**src/rtl/leaky_relu_array.sv**
```systemverilog
// Multi-lane activation pipeline (identity / ReLU / LeakyReLU / clipped ReLU), 3 stages.
// Define LEAKY_RELU_ARRAY_ROUND_EN to round the LeakyReLU product half up instead of truncating.
module leaky_relu_array #(
  parameter int LANES            = 4,
  parameter int DATA_WIDTH       = 16,
  parameter int ALPHA_WIDTH      = 16,
  parameter int INFO_ALONG_WIDTH = 2,
  parameter int SIM_DELAY        = 1
) (
  input  logic                          aclk,
  input  logic                          areset,
  input  logic [1:0]                    act_mode,
  input  logic [4:0]                    fixed_point_quat_accrc,
  input  logic [ALPHA_WIDTH-1:0]        act_param_alpha,
  input  logic [DATA_WIDTH-1:0]         act_clip_max,
  input  logic [LANES*DATA_WIDTH-1:0]   s_op_x,
  input  logic [LANES-1:0]              s_pass,
  input  logic [INFO_ALONG_WIDTH-1:0]   s_info_along,
  input  logic                          s_valid,
  output logic                          s_ready,
  output logic [LANES*DATA_WIDTH-1:0]   m_res,
  output logic [INFO_ALONG_WIDTH-1:0]   m_info_along,
  output logic                          m_valid,
  input  logic                          m_ready,
  output logic                          idle
);

  // Handshake: a beat moves on s_* when s_valid & s_ready, and on m_* when m_valid & m_ready.
  // The whole pipeline advances as one unit on en, so s_ready is en itself.

  localparam int PW = DATA_WIDTH + ALPHA_WIDTH;
  // Headroom so the rounding constant (up to 2^29) can never overflow the product.
  localparam int EW = PW + 32;
  localparam logic signed [EW-1:0] SAT_MAX = {{(EW-DATA_WIDTH+1){1'b0}}, {(DATA_WIDTH-1){1'b1}}};
  localparam logic signed [EW-1:0] SAT_MIN = {{(EW-DATA_WIDTH+1){1'b1}}, {(DATA_WIDTH-1){1'b0}}};

  if (LANES < 1 || LANES > 16 || DATA_WIDTH < 8 || DATA_WIDTH > 32 ||
      ALPHA_WIDTH < 1 || INFO_ALONG_WIDTH < 1 || SIM_DELAY < 0) begin : g_param_check
    $error("leaky_relu_array: parameter out of range");
  end

  logic                          en;

  logic                          s0_valid_q, s0_valid_d;
  logic [LANES*DATA_WIDTH-1:0]   s0_x_q, s0_x_d;
  logic [LANES-1:0]              s0_pass_q, s0_pass_d;
  logic [INFO_ALONG_WIDTH-1:0]   s0_info_q, s0_info_d;

  logic                          s1_valid_q, s1_valid_d;
  logic [LANES*DATA_WIDTH-1:0]   s1_x_q, s1_x_d;
  logic [LANES*PW-1:0]           s1_prod_q, s1_prod_d;
  logic [LANES-1:0]              s1_pass_q, s1_pass_d;
  logic [INFO_ALONG_WIDTH-1:0]   s1_info_q, s1_info_d;

  logic                          m_valid_q, m_valid_d;
  logic [LANES*DATA_WIDTH-1:0]   m_res_q, m_res_d;
  logic [INFO_ALONG_WIDTH-1:0]   m_info_q, m_info_d;

  logic [LANES*PW-1:0]           prod_c;
  logic [LANES*DATA_WIDTH-1:0]   res_c;
  logic signed [EW-1:0]          ext_v, rnd_v, sc_v;
  logic signed [DATA_WIDTH-1:0]  x_v, sat_v, lane_v;

  assign en           = !m_valid_q | m_ready;
  assign s_ready      = en;
  assign m_valid      = m_valid_q;
  assign m_res        = m_res_q;
  assign m_info_along = m_info_q;
  assign idle         = !(s0_valid_q | s1_valid_q | m_valid_q);

  always_comb begin
    s0_valid_d = s0_valid_q;
    s0_x_d     = s0_x_q;
    s0_pass_d  = s0_pass_q;
    s0_info_d  = s0_info_q;
    if (en) begin
      s0_valid_d = s_valid;
      s0_x_d     = s_op_x;
      s0_pass_d  = s_pass;
      s0_info_d  = s_info_along;
    end
  end

  always_comb begin
    prod_c = '0;
    for (int i = 0; i < LANES; i++) begin
      prod_c[i*PW +: PW] = PW'($signed(s0_x_q[i*DATA_WIDTH +: DATA_WIDTH])) *
                           PW'($signed(act_param_alpha));
    end
    s1_valid_d = s1_valid_q;
    s1_x_d     = s1_x_q;
    s1_prod_d  = s1_prod_q;
    s1_pass_d  = s1_pass_q;
    s1_info_d  = s1_info_q;
    if (en) begin
      s1_valid_d = s0_valid_q;
      s1_x_d     = s0_x_q;
      s1_prod_d  = prod_c;
      s1_pass_d  = s0_pass_q;
      s1_info_d  = s0_info_q;
    end
  end

  always_comb begin
    res_c  = '0;
    ext_v  = '0;
    rnd_v  = '0;
    sc_v   = '0;
    x_v    = '0;
    sat_v  = '0;
    lane_v = '0;
    for (int i = 0; i < LANES; i++) begin
      ext_v = EW'($signed(s1_prod_q[i*PW +: PW]));
      rnd_v = '0;
`ifdef LEAKY_RELU_ARRAY_ROUND_EN
      if (fixed_point_quat_accrc != 5'd0) rnd_v[fixed_point_quat_accrc - 5'd1] = 1'b1;
`endif
      sc_v = (ext_v + rnd_v) >>> fixed_point_quat_accrc;
      if (sc_v > SAT_MAX)      sat_v = {1'b0, {(DATA_WIDTH-1){1'b1}}};
      else if (sc_v < SAT_MIN) sat_v = {1'b1, {(DATA_WIDTH-1){1'b0}}};
      else                     sat_v = sc_v[DATA_WIDTH-1:0];

      x_v = $signed(s1_x_q[i*DATA_WIDTH +: DATA_WIDTH]);
      if (s1_pass_q[i]) begin
        lane_v = x_v;
      end else if (!x_v[DATA_WIDTH-1]) begin
        lane_v = (act_mode == 2'b11 && x_v > $signed(act_clip_max)) ? $signed(act_clip_max) : x_v;
      end else begin
        case (act_mode)
          2'b00:   lane_v = x_v;
          2'b10:   lane_v = sat_v;
          default: lane_v = '0;
        endcase
      end
      res_c[i*DATA_WIDTH +: DATA_WIDTH] = lane_v;
    end

    m_valid_d = m_valid_q;
    m_res_d   = m_res_q;
    m_info_d  = m_info_q;
    if (en) begin
      m_valid_d = s1_valid_q;
      m_res_d   = res_c;
      m_info_d  = s1_info_q;
    end
  end

  always_ff @(posedge aclk) begin
    if (areset) begin
      s0_valid_q <= 1'b0;
      s0_x_q     <= '0;
      s0_pass_q  <= '0;
      s0_info_q  <= '0;
      s1_valid_q <= 1'b0;
      s1_x_q     <= '0;
      s1_prod_q  <= '0;
      s1_pass_q  <= '0;
      s1_info_q  <= '0;
      m_valid_q  <= 1'b0;
      m_res_q    <= '0;
      m_info_q   <= '0;
    end else begin
      s0_valid_q <= s0_valid_d;
      s0_x_q     <= s0_x_d;
      s0_pass_q  <= s0_pass_d;
      s0_info_q  <= s0_info_d;
      s1_valid_q <= s1_valid_d;
      s1_x_q     <= s1_x_d;
      s1_prod_q  <= s1_prod_d;
      s1_pass_q  <= s1_pass_d;
      s1_info_q  <= s1_info_d;
      m_valid_q  <= m_valid_d;
      m_res_q    <= m_res_d;
      m_info_q   <= m_info_d;
    end
  end

endmodule

```
**config.mk**
```make
export PLATFORM = asap7
export DESIGN_NAME = leaky_relu_array
export DESIGN_NICKNAME = d
export VERILOG_FILES = /design/src/rtl/leaky_relu_array.sv
export SDC_FILE = /design/constraint.sdc
export NUM_CORES = 2
export LEC_CHECK = 0
export ABC_CLOCK_PERIOD_IN_PS = 1749
export BUFFER_PORTS_ARGS = -buffer_cell BUFx2_ASAP7_75t_R
export CORE_ASPECT_RATIO = 1.1
export CORE_MARGIN = 2
export CORE_UTILIZATION = 40
export CORNER = BC
export DETAILED_ROUTE_END_ITERATION = 6
export PLACE_DENSITY_LB_ADDON = 0.15
export SYNTH_ARGS = -nofsm -noshare
export SYNTH_HDL_FRONTEND = slang
export SYNTH_SLANG_ARGS = --single-unit
```
**constraint.sdc**
```tcl
# times in ps, capacitances in fF
create_clock -name aclk -period 1749 [get_ports aclk]
set_clock_uncertainty 15 [all_clocks]
set_input_delay 437.25 -clock aclk [delete_from_list [all_inputs] [get_ports aclk]]
set_output_delay 437.25 -clock aclk [all_outputs]
set_load 10 [all_outputs]
```
==> impl_results.md <==
- Synth cell count leaders: INVx1 (1,796), AND2x2 (1,057), FAx1 (922)
- Final net count: 9,096
- I/O pins: 182
- GRT Total Usage: 0.117
- CTS Buf Count: 23
- PD cells: 5670 nW/um^2
- Crit. End Element: register
- Detailed Place HPWL: 20,400 um
- DRT M2 WL: 10,500 um
- Max Clk Rate: 835 MHz
- CTS tree: done
- Final WL: 26,500 um
- Die Wd: 49.5 um
- Finished Core Util: 0.406
- Critical path peak fanout: 42
- Layout fillers: 11,952
- Critical path type: in2reg
- Multi-input logic area: 693 sq um
- Setup Viol. Count Final: 0
- Setup TNS Final: 0 ps
- Register area share after synthesis: 0.108
- #FFs+latches synth: 337
- Synth unique cells: 47
- Worst slew pin tran: 327 ps
- Worst relative slew slack: -0.0233
- Share of cells above drive strength 1: 0.395
- Root Buffer Master: BUFx16f
- Core ar.: 2260 sq um
- Leakage: 680 nW
- Vias in the first global route: 61,554
- Drt initial violations: 1,714
- M4 routed WL: 3030 um
- CP arrival: 1253 ps
- Count of pins over their slew limit: 16
- Synth warn: 1
- Reg clk slew, reported paths: 14 ps
- Rows: 184
- Final worst-path cycle share: 0.685
- Synthesized area: 911 sq um
- Via count: 68,221
- First-pass GRT wire length: 38,500 um
- Die height: 54.0 um
- VDD IR max: 2.97 mV
- Port Buffers: 181
- Synth top area share: 0.207
- Final min period: 1198 ps
- Syn Nets: 9,392
- Main flop type after synthesis: DFFHQNx1
- Ys async rst share: 0
- DRT Pass-1 Iters: 5
- Maxcap violations: 0
- Largest net degree at the start of global routing: 115
- Post-route DRC violation count: 0
- Failing checks: max-slew violations
- Final ANT Viol Nets: 0
- Post-synthesis cell count: 8,357
- Die ar.: 2680 sq um
- CTS sink cnt: 337
- WP data required: 1804 ps
- Initial Util: 0.404
- DR WL M3: 12,500 um
- Grt ovf: 0
- Fin. Hold Viols: 0
- Outcome: complete, but fails checks
- CP startpoint kind: primary input
- Max clock buf depth: 3
- # resized after CTS: 0
- Tightest Hold Check Type: reg2reg
- Later-pin clock latency in the skew report: 78 ps
- Via density: 7.99
- Area grow syn2layout: 0.461%
- Register Area: 98.3 sq um
- Reg2reg path depth: 27
- Setup Fix Bufs, Post-CTS: 0
- CTS hold repair buffers: 0
- Unrepaired setup endpoints after global routing: no
- Diode count: 0
- Routability Congestion: 0.607
- Post-synth top area cell: FAx1
- Synth area leaders: FAx1 (21%), DFFHQNx1 (11%), AND2x2 (10%)
- Hold-critical path depth: 1
- Most frequent cell after synthesis: INVx1
- H-tree depth: 1
- WL per Instance: 3.11 um
- Avg Cell Area, Syn: 0.109 sq um
final timing paths:
check,from,end,slack (ps)
setup reg to reg,s0_x_q[17],s1_prod_q[62],875
setup / recovery,act_param_alpha[4],s1_prod_q[30],551
hold reg to reg,s1_valid_q,m_valid,26
hold / removal,s1_valid_q,m_valid,26
cell usage in the layout, fill, tap and decap left out, types with 9 or more instances in the layout:
master    instances
AND2x2         1057
AND3x1          153
AND4x1           38
AO21x1          361
AO221x1          87
AO22x1           32
AO32x1           15
AOI211x1         23
AOI21x1          91
BUFx2           179
BUFx24           22
BUFx3            40
DFFHQNx1        337
FAx1            922
INVx1          1790
MAJx2           173
NAND2x1         471
NOR2x1          253
OA211x2         546
OA21x2          303
OA22x2            9
OAI21x1          54
OAI22x1          13
OR2x2           233
OR3x1           192
OR4x1            22
XNOR2x2         364
XOR2x2          196
state kept, by name, summed over array words and instances, names as in the netlist:
| signal | cells |
|---|---|
| s0_valid_q | 1 |
| m_info_along | 2 |
| s0_info_q | 2 |
| s1_info_q | 2 |
| s1_valid_q | 1 |
| s0_x_q | 64 |
| s0_pass_q | 4 |
| s1_pass_q | 4 |
| s1_x_q | 64 |
| m_valid | 1 |
| m_res | 64 |
| s1_prod_q | 128 |
cells by family (layout without fill, tap and decap cells):
group,count (synthesis),count (layout),share of synthesized area
AOI/OAI and AO/OA,1572,1572,0.193
buffers and inverters,2348,2067,0.131
and+or+nand+nor,2443,2443,0.237
xor gates and xnor gates,562,562,0.0990
DFF,337,337,0.108
adders and majority gates,1095,1095,0.232
report_power, final:
| group | total, mW | internal, mW | leakage, nW | switching, mW |
|---|---|---|---|---|
| Clock | 0.335 | 0.199 | 12.7 | 0.135 |
| Sequential | 0.492 | 0.420 | 54.2 | 0.0710 |
| Combinational | 4.36 | 2.19 | 613 | 2.17 |
| Total | 5.19 | 2.81 | 680 | 2.37 |
layout make-up:
class	instances	share of cell area
tap	461	0.0147
inverter	1799	0.0862
clock inverter	12	0.00264
clock buffer	28	0.0122
multi-input combinational	5672	0.757
sequential	337	0.107
timing repair buffer	228	0.0197
layer usage:
metal | up-vias | share of wire | track usage
M1 | 23463 | - | -
M4 | 293 | 0.11 | 0.0359
M2 | 40194 | 0.40 | 0.288
M5 | 4 | 0.017 | 0.0127
M7 | - | 0 | 0
M6 | 0 | 0.00015 | 0
M3 | 4267 | 0.47 | 0.230
worst max-delay path, stage by stage:
cell and delay (ps):
BUFx2 43, BUFx3 44, AND2x2 42, XNOR2x2 22, XNOR2x2 27, FAx1 48
XOR2x2 35, AND3x1 24, OR2x2 21, XOR2x2 27, FAx1 54, INVx1 22
FAx1 26, MAJx2 28, MAJx2 21, OA21x2 20, OR4x1 32, AO21x1 18
AO32x1 26, OA211x2 28, MAJx2 21, MAJx2 23, OA22x2 20, OA222x2 25
AND2x2 17, OR4x1 27, AND4x1 14
stage by stage:
stage | instances | area (sq um) | power [mW] | hold slack [ps] | setup slack (ps)
final | 8537 | 915 | 5.19 | 26.0 | 551
after global routing | 8537 | 915 | 5.41 | 27.5 | 532
after CTS | 8536 | 915 | 5.20 | 26.4 | 576
after detailed placement | 8496 | 901 | 4.87 | 25.7 | 487
after global placement | 8496 | 901 | 4.85 | 25.6 | 485
after floorplan | 8357 | 911 | 4.39 | 24.0 | 504
Note: power is estimated with default switching activity, not from simulation.
